==> src/rtl/nmr_bstrm_pkg.sv <==
// Shared types and sizing helpers for the multi-channel NMR bitstream datapath.
package nmr_bstrm_pkg;

    typedef enum logic {
        ST_IDLE = 1'b0,
        ST_RUN  = 1'b1
    } state_t;

    localparam int MUX_SEL_W = 4;

    // Entry packing in the FIFO: {len, pol, last}
    function automatic int entry_w(input int data_width, input int nch);
        return data_width + nch + 1;
    endfunction

endpackage

==> src/rtl/nmr_bstrm_fifo.sv <==
// Synchronous FIFO with occupancy count and flush; read data is the head entry (no fall-through).
module nmr_bstrm_fifo #(
    parameter int WIDTH = 8,
    parameter int DEPTH = 8
) (
    input  logic                     clk,
    input  logic                     rst,
    input  logic                     flush,
    input  logic                     push,
    input  logic                     pop,
    input  logic [WIDTH-1:0]         wdata,
    output logic [WIDTH-1:0]         rdata,
    output logic [$clog2(DEPTH):0]   count,
    output logic                     full,
    output logic                     empty
);
    localparam int AW = $clog2(DEPTH);

    logic [WIDTH-1:0] mem_q [DEPTH];
    logic [AW-1:0]    wr_ptr_q, wr_ptr_d, rd_ptr_q, rd_ptr_d;
    logic [AW:0]      cnt_q, cnt_d;
    logic             wr_en, rd_en;

    assign full  = (cnt_q == (AW+1)'(DEPTH));
    assign empty = (cnt_q == '0);
    assign count = cnt_q;
    assign rdata = mem_q[rd_ptr_q];

    always_comb begin
        wr_en    = push && !full && !flush;
        rd_en    = pop && !empty && !flush;
        wr_ptr_d = wr_ptr_q;
        rd_ptr_d = rd_ptr_q;
        cnt_d    = cnt_q;
        if (flush) begin
            wr_ptr_d = '0;
            rd_ptr_d = '0;
            cnt_d    = '0;
        end else begin
            if (wr_en) wr_ptr_d = wr_ptr_q + 1'b1;
            if (rd_en) rd_ptr_d = rd_ptr_q + 1'b1;
            case ({wr_en, rd_en})
                2'b10:   cnt_d = cnt_q + 1'b1;
                2'b01:   cnt_d = cnt_q - 1'b1;
                default: cnt_d = cnt_q;
            endcase
        end
    end

    always_ff @(posedge clk) begin
        if (rst) begin
            wr_ptr_q <= '0;
            rd_ptr_q <= '0;
            cnt_q    <= '0;
        end else begin
            wr_ptr_q <= wr_ptr_d;
            rd_ptr_q <= rd_ptr_d;
            cnt_q    <= cnt_d;
        end
    end

    always_ff @(posedge clk) begin
        if (wr_en) mem_q[wr_ptr_q] <= wdata;
    end

endmodule

==> src/rtl/nmr_bstrm_multich_dpath.sv <==
// FIFO-fed multi-channel pulse player with per-channel output mux.
// Optional sticky underrun flag compiled in with NMR_BSTRM_UNDERRUN_EN.
module nmr_bstrm_multich_dpath
    import nmr_bstrm_pkg::*;
#(
    parameter int             DATA_WIDTH = 24,
    parameter int             NCH        = 4,
    parameter int             DEPTH      = 8,
    parameter int             MUX_WIDTH  = 16,
    parameter logic [NCH-1:0] IDLE_POL   = '0
) (
    input  logic                         CLK,
    input  logic                         RST,
    input  logic                         START,
    input  logic                         ABORT,
    input  logic                         in_valid,
    output logic                         in_ready,
    input  logic [DATA_WIDTH-1:0]        in_len,
    input  logic [NCH-1:0]               in_pol,
    input  logic                         in_last,
    input  logic [MUX_SEL_W*NCH-1:0]     mux_sel,
    input  logic [(MUX_WIDTH-1)*NCH-1:0] mux_in,
    output logic                         BUSY,
    output logic                         DONE,
    output logic                         UNDERRUN,
    output logic [$clog2(DEPTH):0]       fifo_cnt,
    output logic [NCH-1:0]               OUT
);
    localparam int EW  = entry_w(DATA_WIDTH, NCH);
    localparam int MIW = MUX_WIDTH - 1;

    state_t                   state_q, state_d;
    logic [DATA_WIDTH-1:0]    cnt_q, cnt_d;
    logic [NCH-1:0]           pol_q, pol_d;
    logic                     last_q, last_d;
    logic [MUX_SEL_W*NCH-1:0] sel_q, sel_d;
    logic                     done_q, done_d;

    logic [EW-1:0]            fifo_rdata;
    logic                     fifo_full, fifo_empty, push, pop;
    logic [DATA_WIDTH-1:0]    rd_len, load_len;
    logic [NCH-1:0]           seq;

    assign push   = in_valid && !fifo_full && !ABORT;
    assign rd_len = fifo_rdata[EW-1 -: DATA_WIDTH];
    // A zero-length entry still occupies one cycle.
    assign load_len = (rd_len == '0) ? DATA_WIDTH'(1) : rd_len;

    nmr_bstrm_fifo #(.WIDTH(EW), .DEPTH(DEPTH)) u_fifo (
        .clk   (CLK),
        .rst   (RST),
        .flush (ABORT),
        .push  (push),
        .pop   (pop),
        .wdata ({in_len, in_pol, in_last}),
        .rdata (fifo_rdata),
        .count (fifo_cnt),
        .full  (fifo_full),
        .empty (fifo_empty)
    );

`ifdef NMR_BSTRM_UNDERRUN_EN
    logic und_q, und_d;
`endif

    always_comb begin
        state_d = state_q;
        cnt_d   = cnt_q;
        pol_d   = pol_q;
        last_d  = last_q;
        sel_d   = sel_q;
        done_d  = 1'b0;
        pop     = 1'b0;
`ifdef NMR_BSTRM_UNDERRUN_EN
        und_d   = und_q;
`endif
        if (ABORT) begin
            state_d = ST_IDLE;
        end else begin
            case (state_q)
                ST_IDLE: begin
                    if (START && !fifo_empty) begin
                        pop     = 1'b1;
                        sel_d   = mux_sel;
                        cnt_d   = load_len;
                        pol_d   = fifo_rdata[NCH:1];
                        last_d  = fifo_rdata[0];
                        state_d = ST_RUN;
`ifdef NMR_BSTRM_UNDERRUN_EN
                        und_d   = 1'b0;
`endif
                    end
                end
                ST_RUN: begin
                    if (cnt_q == DATA_WIDTH'(1)) begin
                        if (last_q) begin
                            done_d  = 1'b1;
                            state_d = ST_IDLE;
                        end else if (!fifo_empty) begin
                            // Reload on the final cycle so the next entry is contiguous.
                            pop    = 1'b1;
                            cnt_d  = load_len;
                            pol_d  = fifo_rdata[NCH:1];
                            last_d = fifo_rdata[0];
                        end else begin
                            state_d = ST_IDLE;
`ifdef NMR_BSTRM_UNDERRUN_EN
                            und_d   = 1'b1;
`endif
                        end
                    end else begin
                        cnt_d = cnt_q - 1'b1;
                    end
                end
                default: state_d = ST_IDLE;
            endcase
        end
    end

    always_ff @(posedge CLK) begin
        if (RST) begin
            state_q <= ST_IDLE;
            cnt_q   <= '0;
            pol_q   <= '0;
            last_q  <= 1'b0;
            sel_q   <= '0;
            done_q  <= 1'b0;
        end else begin
            state_q <= state_d;
            cnt_q   <= cnt_d;
            pol_q   <= pol_d;
            last_q  <= last_d;
            sel_q   <= sel_d;
            done_q  <= done_d;
        end
    end

`ifdef NMR_BSTRM_UNDERRUN_EN
    always_ff @(posedge CLK) begin
        if (RST) und_q <= 1'b0;
        else     und_q <= und_d;
    end
    assign UNDERRUN = und_q;
`else
    assign UNDERRUN = 1'b0;
`endif

    assign in_ready = !fifo_full;
    assign BUSY     = (state_q == ST_RUN);
    assign DONE     = done_q;
    assign seq      = (state_q == ST_RUN) ? pol_q : IDLE_POL;

    for (genvar c = 0; c < NCH; c++) begin : g_ch
        logic [MUX_SEL_W-1:0] sel;
        logic [MIW-1:0]       mi;
        logic                 o;
        assign sel = sel_q[MUX_SEL_W*c +: MUX_SEL_W];
        assign mi  = mux_in[MIW*c +: MIW];
        always_comb begin
            o = 1'b0;
            if (sel == '0) o = seq[c];
            for (int k = 1; k < MUX_WIDTH; k++) begin
                if (sel == MUX_SEL_W'(k)) o = mi[k-1];
            end
        end
        assign OUT[c] = o;
    end

endmodule

==> config.mk <==
export PLATFORM = asap7
export DESIGN_NAME = nmr_bstrm_multich_dpath
export DESIGN_NICKNAME = d
export VERILOG_FILES = /design/src/rtl/nmr_bstrm_pkg.sv /design/src/rtl/nmr_bstrm_fifo.sv /design/src/rtl/nmr_bstrm_multich_dpath.sv
export SDC_FILE = /design/constraint.sdc
export NUM_CORES = 1
export LEC_CHECK = 0
export BUFFER_PORTS_ARGS = -buffer_cell BUFx2_ASAP7_75t_R
export CAP_MARGIN = 30
export CORE_MARGIN = 3
export CORE_UTILIZATION = 25
export CORNER = TC
export CTS_BUF_LIST = BUFx8_ASAP7_75t_R
export DETAILED_ROUTE_END_ITERATION = 8
export MAX_ROUTING_LAYER = M5
export PLACE_DENSITY = 0.52
export SLEW_MARGIN = 20
export SYNTH_ARGS = -nofsm -noshare
export SYNTH_HDL_FRONTEND = slang
export SYNTH_SLANG_ARGS = --single-unit
==> constraint.sdc <==
# times in ps, capacitances in fF
create_clock -name CLK -period 1180 [get_ports CLK]
set_input_delay 236 -clock CLK [delete_from_list [all_inputs] [get_ports CLK]]
set_output_delay 236 -clock CLK [all_outputs]
set_load 0.5 [all_outputs]
# ---- Word-level counts from Yosys, hierarchy flattened
# Memory sizes are Yosys's and may differ from the RTL's. A register that Yosys moved wholly into a read port is not among the register bits.
# Cells that the tools add are included.
dict set report classes {
  n_reduce_logical 23
  n_bitwise 3
  eq_ne 70
  n_addsub 5
  muxes 95
}
# operator count
set ops {}
lappend ops {{$eq 4x4->1 const B} 33}
lappend ops {{$mux 24} 5}
lappend ops {{$mux 1} 77}
lappend ops {{$eq 4x3->1 const B} 16}
lappend ops {{$pmux 24 s2} 1}
lappend ops {{$eq 4x2->1 const B} 8}
lappend ops {{$eq 24x1->1 const B} 1}
lappend ops {{$logic_not 24->1} 1}
lappend ops {{$sub 24x1->24 const B} 1}
lappend ops {{$logic_not 4->1} 5}
lappend ops {{$mux 4} 5}
lappend ops {{$eq 4x1->1 const B} 4}
lappend ops {{$pmux 4 s2} 2}
lappend ops {{$logic_and 1x1->1} 7}
lappend ops {{$add 3x1->3 const B} 2}
lappend ops {{$mux 3} 2}
lappend ops {{$ne 2x2->1 const B} 3}
lappend ops {{$ne 3x3->1 const B} 2}
lappend ops {{$pmux 1 s2} 3}
lappend ops {{$reduce_and 3->1} 2}
lappend ops {{$reduce_and 5->1} 1}
lappend ops {{$add 4x1->4 const B} 1}
lappend ops {{$reduce_and 4->1} 1}
lappend ops {{$reduce_or 4->1} 1}
lappend ops {{8 further kinds} 12}
dict set report word_totals {
  mem_bits_rw 232
  reg_bits 57
  wordCells 206
  output_inout_bits 12
  n_memories 1
  input_bits 110
}
# name words word_bits read_ports rd_clocked_by_memory_dff write_ports line
set memory_table {}
lappend memory_table {u_fifo.mem_q 8 29 1 1 1 nmr_bstrm_fifo.sv:19} ;# logic [WIDTH-1:0] mem_q [DEPTH];

# ---- Depth between registers and ports, before layout
# Gate-level depths: netlist of the first run.
dict set report logic_depth {
  word_depth 17
  ltp_mapped 12
  ltp_nobuf 10
}

# ---- Cells and area by module
# From an unflattened synthesis of the first run, not the netlist that was laid out.
dict set report unflattened {
  cells_unflattened 1702
  hier_area_um2 212.839
}
# module n_inst area_per_inst_um2 seq_area_each_um2 cells_per_inst
set modules_own_cells {}
lappend modules_own_cells {nmr_bstrm_fifo 1 164.550 71.442 1275}
lappend modules_own_cells {nmr_bstrm_multich_dpath 1 48.289 13.705 427}

# ---- Least setup slack after synthesis of the first run
# No wires, ideal clock.
dict set report synth_timing {
  path_kind {input -> output}
  startpoint {input mux_in[28]}
  endpoint {output OUT[1]}
  required_ps 944.0
  n_path_buf 1
  slack_ps 532.4
  arrival_ps 411.6
  path_stages 7
  cell_sequence {OR2x2 -> OA211x2 -> OR3x1 -> AO21x1 -> OA211x2 -> AO21x1 -> BUFx2}
}
dict set report synth_via {
  elab_chain_cells 2
}
# item line
set synth_rtl {}
lappend synth_rtl {{start: declaration} nmr_bstrm_multich_dpath.sv:22} ;# input logic [(MUX_WIDTH-1)*NCH-1:0] mux_in,
lappend synth_rtl {{$mux 1 (2 in a row)} nmr_bstrm_multich_dpath.sv:163} ;# if (sel == MUX_SEL_W'(k)) o = mi[k-1];
lappend synth_rtl {{end: declaration} nmr_bstrm_multich_dpath.sv:27} ;# output logic [NCH-1:0] OUT
# No other way between the ends.

# ---- Worst setup path after layout of the first run
# Ends and elaborated chain as after synthesis.

==> summary.txt, run 1 <==
GRT
  • M2 Resource Use GR: around an eighth
  • Total global routing overflow: 0
  • M3 Use GR: under 10%
  • Vias in the first global route: ~13000
  • Largest net degree at the start of global routing: 70
  • Global-route wire length before repair: roughly 7600 um
  • Top Usage Layer GRT: M2
  • Global routing usage on M4: 1.50%
  • Total GRT Usage: 6.37%

Min path
  • Depth of the worst hold-timing path: 2
  • Hold WC Path Type: reg -> reg
  • Hold Path End: pol_q[3]$_SDFFE_PP0P_
  • Hold path start: pol_q[3]$_SDFFE_PP0P_

Pwr
  • VDD IR max: around 0.74 mV
  • Pwr/cell area: 2960 nW/um^2
  • Sw Share: ~24%
  • Switching pwr: between 0.15 and 0.2 mW
  • Clock power frac: a little over a third
  • Flop pwr share: 50.8%
  • Static Leak: 211 nW
  • Comb power frac: about 14%
  • Internal power: 0.513 mW

Setup path
  • Slowest cell delay on critical path: between 30 and 40 ps
  • Worst reg2reg setup slack: 642 ps
  • R2R Path End: cnt_q[0]$_SDFFE_PP0P_
  • CP Class: in -> out
  • Critical path's slowest cell: OA211x2
  • Worst-case reg-to-reg path depth: 9
  • CP required: 944 ps
  • Crit path cell chain: BUFx2 > OR2x2 > OA211x2 > OR3x1 > AO21x1 > OA211x2 > AO21x1 > BUFx2
  • WP data arrival: 435 ps
  • Crit-path max FO: 1
  • CP Launch Type: primary input
  • Nature of the critical path endpoint: primary output

Drt
  • Via count: 14500
  • WL per Instance: 2.52 um
  • Final WL: 5140 um
  • Post-DRT Antenna Nets: 0
  • DRC violation total after the first TritonRoute iteration: 311
  • Detailed Routing Iterations Pass 1: 6
  • DR DRC count: 0
  • Routed vias/inst: 7.08

Floorplanning
  • Core Area: 825 sq um
  • Initial cell density of the core: 25.3%
  • Die W: about 35 um
  • Row cnt: approximately 110
  • I/O Pins: 122
  • Die span in y: 34.9 um
  • Die ar.: approximately 1200 sq um

STA
  • Max Slew Vio Count: 0
  • Minimum clock period: 671 ps
  • Hold WS: 66.2 ps
  • Hold Violations, Final: 0
  • Peak Freq: 1490 MHz
  • Setup TNS: 0 ps
  • PnR worst setup slack: 509 ps
  • RSZ-0062 raised after global routing: false
  • # setup viols final: 0
  • Worst-margin pin slew: around 240 ps
  • Skew final: approximately 6.3 ps
  • Max_slew headroom: 24.6%
  • Tcrit/Tclk final: 56.9%

Synthesis
  • Synthesized area: 209 sq um
  • Combinational family with the most area after synthesis: compound AO/OA/AOI/OAI gates
  • Post-synthesis simple-gate area fraction: 25.1%
  • Mapped Cells: 1683
  • Register area share after synthesis: 40.8%
  • Primary FF master, synth: DFFHQNx1
  • Synth cell types: 42
  • Syn_area_per_cell: about 0.12 sq um
  • Adder-cell area share of the yosys netlist: 0.196%
  • Xor/xnor share of the synthesized area: less than 1%
  • Synth Net Count: 1795
  • #FFs+latches synth: 292
  • Post-synth ARST share: 0%
  • Compound-Gate Fraction of Synth Area: 26.0%
  • Count of yosys warnings during synthesis: 1

Cells and area
  • NumNets Final: around 1900
  • Ant. Diodes: 0
  • Fillers: 3641
  • Layout cell share with drive strength beyond 1: 25.4%
  • Post-route core utilization: 27.7%
  • Area growth, synth to finish: 9.53%
  • Layout Cells excl Fill: 2043

Clocking
  • Clk Tree Root Cell: BUFx8
  • Longest Clk Path Bufs: 3
  • Clock slew at reported path FFs: 15 ps
  • CTS Sinks: 292
  • CTS tree: built
  • CTS Hold Bufs: 0
  • Post-CTS Resized: 0
  • Postcts setup bufs: 0
  • Skew-Pair Late Insertion Delay: about 84 ps
  • H-tree levels: 2
  • Inserted Clock Buffers: 38

Place
  • Cell count after placement: about 2000
  • PortBufs: between 100 and 150
  • GP Congestion: 0.597
  • Pre-CTS setup slack: between 500 and 600 ps
  • Post-DP HPWL: 3380 um

Job
  • Max-cap viol count: 0

Status
  • Outcome: completed
## power by group through the flow
stage	clock [mW]	combinational, mW	sequential, mW
after floorplan	0	0.0805	0.351
after global placement	0	0.0953	0.352
after detailed placement	0	0.0960	0.352
after CTS	0.241	0.0965	0.344
after global routing	0.251	0.102	0.345
final	0.237	0.0966	0.344
## worst max-delay path, delay by kind of cell
kind	cells	cell delay, ps
AOI/OAI and AO/OA	4	113
buffers and inverters	2	35
and+or+nand+nor	2	51
## Yosys cell counts (3+ instances only)
cell | count | area (sq um)
DFFHQNx1 | 292 | 85.1
AO21x1 | 285 | 24.9
NOR2x1 | 248 | 21.7
INVx1 | 141 | 6.17
NAND2x1 | 127 | 11.1
OA211x2 | 120 | 14.0
BUFx2 | 100 | 7.29
OR2x2 | 49 | 4.29
AND2x2 | 48 | 4.20
AND3x1 | 46 | 4.02
OR3x1 | 40 | 3.50
AOI21x1 | 33 | 3.85
OAI21x1 | 33 | 3.85
OA21x2 | 22 | 2.25
AND4x1 | 20 | 2.04
BUFx3 | 14 | 1.22
AO221x1 | 9 | 1.31
AO32x1 | 9 | 1.05
AOI211x1 | 4 | 0.700
OR4x1 | 4 | 0.408
XNOR2x2 | 4 | 0.642
AND5x1 | 3 | 0.350
AO33x2 | 3 | 0.437
AOI22x1 | 3 | 0.437
## metal layers
layer | up-vias | wire length (um)
M1 | 5802 | -
M2 | 7910 | 2240
M3 | 616 | 2260
M4 | 131 | 394
M5 | 0 | 255
M6 | 0 | 0
M7 | - | 0
## placed cells by master (no fill, tap or decap), drive strengths merged, types with 20 or more instances in the layout
cell,n
OAI21,33
DFFHQN,292
AOI21,33
OA211,120
INV,162
NAND2,127
OA21,22
BUF,192
AO21,286
NOR2,248
OR2,49
AND4,20
AND2,49
AND3,47
OR3,40
## registers in the layout, indices dropped and copies added, names as in the netlist, 3 cells and up, named ones only
register	count
cnt_q	24
pol_q	4
sel_q	16
u_fifo.count	4
u_fifo.mem_q	232
u_fifo.rd_ptr_q	3
u_fifo.wr_ptr_q	3
## worst max path at each step
stage,startpoint,endpoint,slack (ps)
finish,mux_in[28],OUT[1],509
global placement,mux_in[28],OUT[1],508
CTS,mux_in[28],OUT[1],510
global route,mux_in[28],OUT[1],506
floorplan,mux_in[28],OUT[1],532
detailed placement,mux_in[28],OUT[1],510
## stage by stage
stage | instance area [sq um] | total power [mW]
after floorplan | 209 | 0.431
after global placement | 218 | 0.447
after detailed placement | 218 | 0.448
after CTS | 227 | 0.682
after global routing | 228 | 0.698
final | 228 | 0.677
## cells by family (layout without fill, tap and decap cells)
group | Yosys count | after routing
simple gates | 590 | 590
flops | 292 | 292
compound gates | 530 | 530
other cells | 1 | 1
xor+xnor | 8 | 8
fa+ha+maj | 2 | 2
buf+inv | 260 | 354
## cell type report
type	count	area, sq um	share of cell area, %
multi-input combinational	1130	108	47.4
sequential	292	85.2	37.3
timing repair buffer	147	12.3	5.37
clock buffer	45	7.87	3.45
tap	266	7.76	3.40
inverter	143	6.28	2.75
clock inverter	19	0.860	0.377
tie	1	0.0437	0.0191
Note: power is estimated with default switching activity, not from simulation.
==> run 2: changes to the inputs <==
PLACE_DENSITY = 0.53   (was 0.52)
clock period = 590 ps   (was 1180 ps; I/O delays follow)
==> run 2 against run 1 <==
Compared with the run above: sequential power grew 100%; largest cell class unchanged; global-route usage shrank 0.092 points; sequential share of layout area grew 0.081 points; clock skew shrank 0.97 ps; final area shrank 0.22%; clock-buffer cell count grew 3; non-clock buffer count shrank 4; cell count shrank 0.34%; sequential cell count is the same.
==> summary.txt, run 2 (synthesized netlist as in run 1, its figures left out) <==
Setup path
  • Crit-path max FO: 10 (+9)
  • CP Launch Type: register
  • Critical path's slowest cell: DFFHQNx1
  • Nature of the critical path endpoint: primary output
  • CP Class: reg -> out
  • R2R Path End: cnt_q[0]$_SDFFE_PP0P_
  • CP required: 472 ps (-472 ps)
  • Crit path cell chain: INVx1 > AO21x1 > OR2x2 > OA211x2 > AO21x1 > AO21x1 > BUFx2
  • Cell repeated most along the worst path: AO21x1
  • Worst reg2reg setup slack: 168 ps (-474 ps)
  • Slowest cell delay on critical path: 89 ps (+55 ps)
  • Worst-case reg-to-reg path depth: 7 (-2)
  • WP data arrival: 380 ps (-55 ps)

Min path
  • Hold WC Path Type: in -> reg
  • Depth of the worst hold-timing path: 2 (unchanged)
  • Hold Path End: cnt_q[2]$_SDFFE_PP0P_
  • Hold path start: RST

Cells and area
  • Area growth, synth to finish: 9.29%
  • Layout cell share with drive strength beyond 1: 25.6% (+0.21 points)
  • NumNets Final: 1861 (-0.21%)
  • Most frequent cells in the layout: 291 x DFFHQNx1, 285 x AO21x1, 248 x NOR2x1
  • Post-route core utilization: 27.6% (-0.060 points)
  • Seq. cell area: 85.2 sq um (unchanged)
  • Leading registers by flop count: u_fifo.mem_q x232, cnt_q x24, sel_q x16
  • Fillers: 3733 (+2.5%)
  • Ant. Diodes: 0 (unchanged)
  • Layout Cells excl Fill: 2036 (-0.34%)
  • Most flops, register: u_fifo.mem_q
  • Commonest non-fill, non-tap cell in the layout: DFFHQNx1
  • Max reg flops: 232 (unchanged)
  • Multi-input logic area: 108 sq um (unchanged)

Place
  • Post-DP HPWL: 3380 um (unchanged)
  • PortBufs: 120 (unchanged)
  • GP Congestion: 0.601 (+0.69%)
  • Cell count after placement: 1975 (+0.20%)

Clocking
  • Skew-Pair Late Insertion Delay: 84 ps (about the same)
  • CTS tree: built
  • Post-CTS Resized: 0 (unchanged)
  • CTS Hold Bufs: 0 (unchanged)
  • Clock slew at reported path FFs: 15 ps (about the same)
  • H-tree levels: 2 (unchanged)
  • Clk Tree Root Cell: BUFx8
  • Longest Clk Path Bufs: 3 (unchanged)
  • CTS Sinks: 292 (unchanged)
  • Postcts setup bufs: 0 (unchanged)
  • Inserted Clock Buffers: 38 (unchanged)

Floorplanning
  • Initial cell density of the core: 25.3% (unchanged)
  • Die span in y: 34.9 um (unchanged)
  • Die W: 34.9 um (unchanged)
  • Core Area: 825 sq um (unchanged)
  • Row cnt: 106 (unchanged)
  • Die ar.: 1220 sq um (unchanged)
  • I/O Pins: 122 (unchanged)

Drt
  • DR DRC count: 0 (unchanged)
  • Wl on M2: 2200 um (-1.5%)
  • Detailed Routing Iterations Pass 1: 4 (-2)
  • Via count: 14400 (-0.68%)
  • WL per Instance: 2.48 um (-1.5%)
  • M3 wire len: 2230 um (-1.0%)
  • DRC violation total after the first TritonRoute iteration: 286 (-8.0%)
  • WL M4: 360 um (-8.6%)
  • Post-DRT Antenna Nets: 0 (unchanged)
  • Final WL: 5050 um (-1.8%)
  • DR top layer: M5
  • Routed vias/inst: 7.05 (-0.34%)

Pwr
  • Static Leak: 209 nW (-0.76%)
  • VDD IR max: 1.47 mV (+98%)
  • Pwr/cell area: 6020 nW/um^2 (+100%)

GRT
  • Total global routing overflow: 0 (unchanged)
  • Largest net degree at the start of global routing: 60 (-14%)
  • Global-route wire length before repair: 7540 um (-1.1%)
  • Vias in the first global route: 13200 (-0.14%)
  • Total GRT Usage: 6.28% (-0.092 points)

STA
  • Setup TNS: 0 ps (unchanged)
  • Tcrit/Tclk final: 84.5%
  • Worst-margin pin slew: 210 ps (-31.1 ps)
  • RSZ-0062 raised after global routing: false
  • Hold Violations, Final: 0 (unchanged)
  • Max_slew headroom: 34.3% (+9.7 points)
  • # setup viols final: 0 (unchanged)
  • Skew final: 5.33 ps (-0.975 ps)
  • Peak Freq: 2010 MHz
  • Max Slew Vio Count: 0 (unchanged)
  • Minimum clock period: 498 ps

Status
  • Outcome: completed

Job
  • Max-cap viol count: 0 (unchanged)
run 2: cell types whose count changed in the layout (fill, tap and decap cells not counted), sizes merged:
| cell | before | now |
|---|---|---|
| BUF | 192 | 191 |
| INV | 162 | 156 |
run 2: worst max-delay path by stage:
| stage | startpoint | to | slack, ps | cells past startpoint |
|---|---|---|---|---|
| 3_3_place_gp | mux_in[28] | OUT[1] | 153 | 8 |
| 5_1_grt | sel_q[13]$_SDFFE_PP0P_ | OUT[3] | 71 | 7 |
| 4_1_cts | sel_q[13]$_SDFFE_PP0P_ | OUT[3] | 79 | 7 |
| 3_5_place_dp | mux_in[28] | OUT[1] | 156 | 8 |
| 6_report | sel_q[13]$_SDFFE_PP0P_ | OUT[3] | 92 | 7 |
| 2_1_floorplan | mux_in[28] | OUT[1] | 178 | 7 |
run 2: routing by layer:
| layer | GRT usage [%] | up-vias |
|---|---|---|
| M7 | - | - |
| M6 | - | 0 |
| M5 | 1.71 | 0 |
| M4 | 1.36 | 150 |
| M3 | 9.07 | 609 |
| M2 | 11.4 | 7810 |
| M1 | - | 5791 |
run 2: cell type report:
| cell class | count | area share, % |
|---|---|---|
| inverter | 143 | 2.76 |
| sequential | 292 | 37.4 |
| clock buffer | 48 | 3.68 |
| clock inverter | 13 | 0.288 |
| timing repair buffer | 143 | 5.03 |
| tap | 266 | 3.40 |
| tie | 1 | 0.0192 |
| multi-input combinational | 1130 | 47.5 |
run 2: metrics by stage:
| stage | hold WS (ps) | total power [mW] | area (sq um) | worst slack, ps |
|---|---|---|---|---|
| 6_report | 63.7 | 1.37 | 228 | 91.6 |
| 5_1_grt | 58.9 | 1.41 | 228 | 70.9 |
| 4_1_cts | 57.9 | 1.38 | 228 | 78.7 |
| 3_5_place_dp | 66.7 | 0.898 | 219 | 156 |
| 3_3_place_gp | 66.4 | 0.896 | 219 | 153 |
| 2_1_floorplan | 64.1 | 0.862 | 209 | 178 |
run 2: critical path, delay by kind of cell, from the launching register on:
kind / cells / cell delay (ps)
buf+inv: 2 / 68
flops: 1 / 89
compound gates: 4 / 115
simple gates: 1 / 23
run 2: where the power goes:
group | internal (mW) | switching, mW | total (mW)
registers | 0.652 | 0.0354 | 0.688
clock network | 0.279 | 0.213 | 0.491
logic | 0.111 | 0.0819 | 0.193
==> run 3: changes to the inputs <==
PLACE_DENSITY = 0.52   (was 0.53)
clock period = 500 ps   (was 590 ps; I/O delays follow)
==> run 3 against run 2 <==
Compared with the run above: clock power up 24%; critical path depth stayed put; total power grew 20%; hold slack worse by 22 ps; routed wire length grew 4.4%; sequential share of layout area decreased by 0.25 points; utilization rose by 0.19 points; register-to-register slack got worse by 73 ps; largest cell class unchanged; largest power group unchanged; highest routed layer unchanged.
==> summary.txt, run 3 (synthesized netlist as in run 1, its figures left out) <==
Status
  • Outcome: completed

Cells and area
  • Final instance area: 230 sq um (+0.68%)
  • Leading registers by flop count: u_fifo.mem_q x232, cnt_q x24, sel_q x16
  • Most frequent cells in the layout: 291 x DFFHQNx1, 285 x AO21x1, 248 x NOR2x1
  • Most flops, register: u_fifo.mem_q
  • Area growth, synth to finish: 10.0%
  • Ant. Diodes: 0 (unchanged)
  • Fillers: 3700 (-0.88%)
  • NumNets Final: 1868 (+0.38%)
  • Commonest non-fill, non-tap cell in the layout: DFFHQNx1
  • Layout cell share with drive strength beyond 1: 26.2% (+0.58 points)
  • Max reg flops: 232 (unchanged)

STA
  • Hold Violations, Final: 0 (unchanged)
  • Tcrit/Tclk final: 95.7%
  • Worst-margin pin slew: 169 ps (-41.3 ps)
  • Max_slew headroom: 47.2% (+13 points)
  • Minimum clock period: approximately 480 ps
  • # setup viols final: 0 (unchanged)
  • Max Slew Vio Count: 0 (unchanged)
  • Skew final: 6.71 ps (+1.37 ps)
  • Peak Freq: 2090 MHz
  • RSZ-0062 raised after global routing: false
  • Setup TNS: 0 ps (unchanged)

Clocking
  • Post-CTS Resized: 0 (unchanged)
  • CTS tree: built
  • Clock slew at reported path FFs: 16 ps (about the same)
  • Inserted Clock Buffers: 38 (unchanged)
  • Postcts setup bufs: 0 (unchanged)
  • Clk Tree Root Cell: BUFx8
  • Skew-Pair Late Insertion Delay: 86 ps (+2 ps)
  • CTS Hold Bufs: 0 (unchanged)
  • CTS Sinks: 292 (unchanged)
  • H-tree levels: 2 (unchanged)
  • Longest Clk Path Bufs: 3 (unchanged)

Drt
  • Final WL: 5270 um (+4.4%)
  • Wl on M2: 2330 um (+5.8%)
  • Routed vias/inst: 7.09 (+0.59%)
  • Via count: 14500 (+1.3%)
  • WL per Instance: 2.57 um (+3.7%)
  • Post-DRT Antenna Nets: 0 (unchanged)
  • M3 wire len: 2280 um (+2.3%)
  • DRC violation total after the first TritonRoute iteration: 294 (+2.8%)
  • WL M4: 388 um (+7.8%)
  • DR DRC count: 0 (unchanged)
  • Detailed Routing Iterations Pass 1: 4 (unchanged)

Setup path
  • CP Class: reg -> out
  • CP required: 400 ps (-72 ps)
  • CP Launch Type: register
  • Nature of the critical path endpoint: primary output
  • WP data arrival: 378 ps (-2 ps)
  • Crit-path max FO: 10 (unchanged)

GRT
  • Total GRT Usage: 6.52% (+0.24 points)
  • Global-route wire length before repair: 7800 um (+3.4%)
  • Largest net degree at the start of global routing: 89 (+48%)
  • Total global routing overflow: 0 (unchanged)
  • Vias in the first global route: 13200 (+0.11%)

Floorplanning
  • Core Area: 825 sq um (unchanged)
  • Initial cell density of the core: 25.3% (unchanged)
  • Die W: 34.9 um (unchanged)
  • Row cnt: 106 (unchanged)
  • Die span in y: 34.9 um (unchanged)
  • I/O Pins: 122 (unchanged)
  • Die ar.: 1220 sq um (unchanged)

Min path
  • Hold WC Path Type: in -> reg

Place
  • Placed cell area: 220 sq um (+0.33%)
  • PortBufs: 120 (unchanged)
  • GP Congestion: 0.599 (-0.32%)
  • Post-DP HPWL: 3530 um (+4.5%)

Job
  • Max-cap viol count: 0 (unchanged)

Pwr
  • Pwr/cell area: 7200 nW/um^2 (+20%)
  • VDD IR max: 1.98 mV (+35%)
  • Static Leak: 212 nW (+1.4%)
==> run 3: final timing paths <==
check	startpoint	to	slack, ps	depth (start not counted)
hold reg to reg	pol_q[0]$_SDFFE_PP0P_	pol_q[0]$_SDFFE_PP0P_	66	2
setup / recovery	sel_q[13]$_SDFFE_PP0P_	OUT[3]	22	7
hold / removal	RST	cnt_q[2]$_SDFFE_PP0P_	42	2
setup reg to reg	cnt_q[10]$_SDFFE_PP0P_	u_fifo.count[3]$_SDFFE_PP0P_	95	10
==> run 3: stage by stage <==
step                hold slack [ps]  total power [mW]  setup slack (ps)  utilization, %  std cells
finish                         41.5              1.65              21.6            27.8       2050
CTS                            35.6              1.66              15.3            27.8       2050
floorplan                      64.1              1.02               105               -       1683
global placement               66.3              1.06              95.5            26.6       1982
detailed placement             65.7              1.06              94.4            26.6       1982
global route                   38.3              1.70              4.82            27.8       2050
==> run 3: layout make-up <==
type,count,area [sq um],share of cell area [%]
Tap cell,266,7.76,3.38
Inverter,143,6.28,2.74
Clock buffer,51,8.92,3.89
Multi-Input combinational cell,1130,108,47.1
Timing Repair Buffer,150,12.2,5.31
Sequential cell,292,85.2,37.1
Tie cell,1,0.0437,0.0191
Clock inverter,17,0.962,0.419
==> run 3: report_power, final <==
| group | switching, mW | internal (mW) |
|---|---|---|
| clock | 0.259 | 0.352 |
| combinational | 0.0984 | 0.132 |
| sequential | 0.0419 | 0.769 |
==> run 3: per-layer routing <==
layer,vias up,share of wire [%],global-route usage [%]
M4,135,7.4,1.46
M6,0,0,-
M3,640,43,9.12
M2,7955,44,12.1
M7,-,0,-
M1,5814,-,-
M5,0,5.1,1.80
==> run 3: worst max-delay path, stage by stage (launching register included) <==
cell	delay, ps
DFFHQNx1	86
INVx1	48
AO21x1	34
OR2x2	22
OA211x2	34
AO21x1	24
AO21x1	22
BUFx2	20
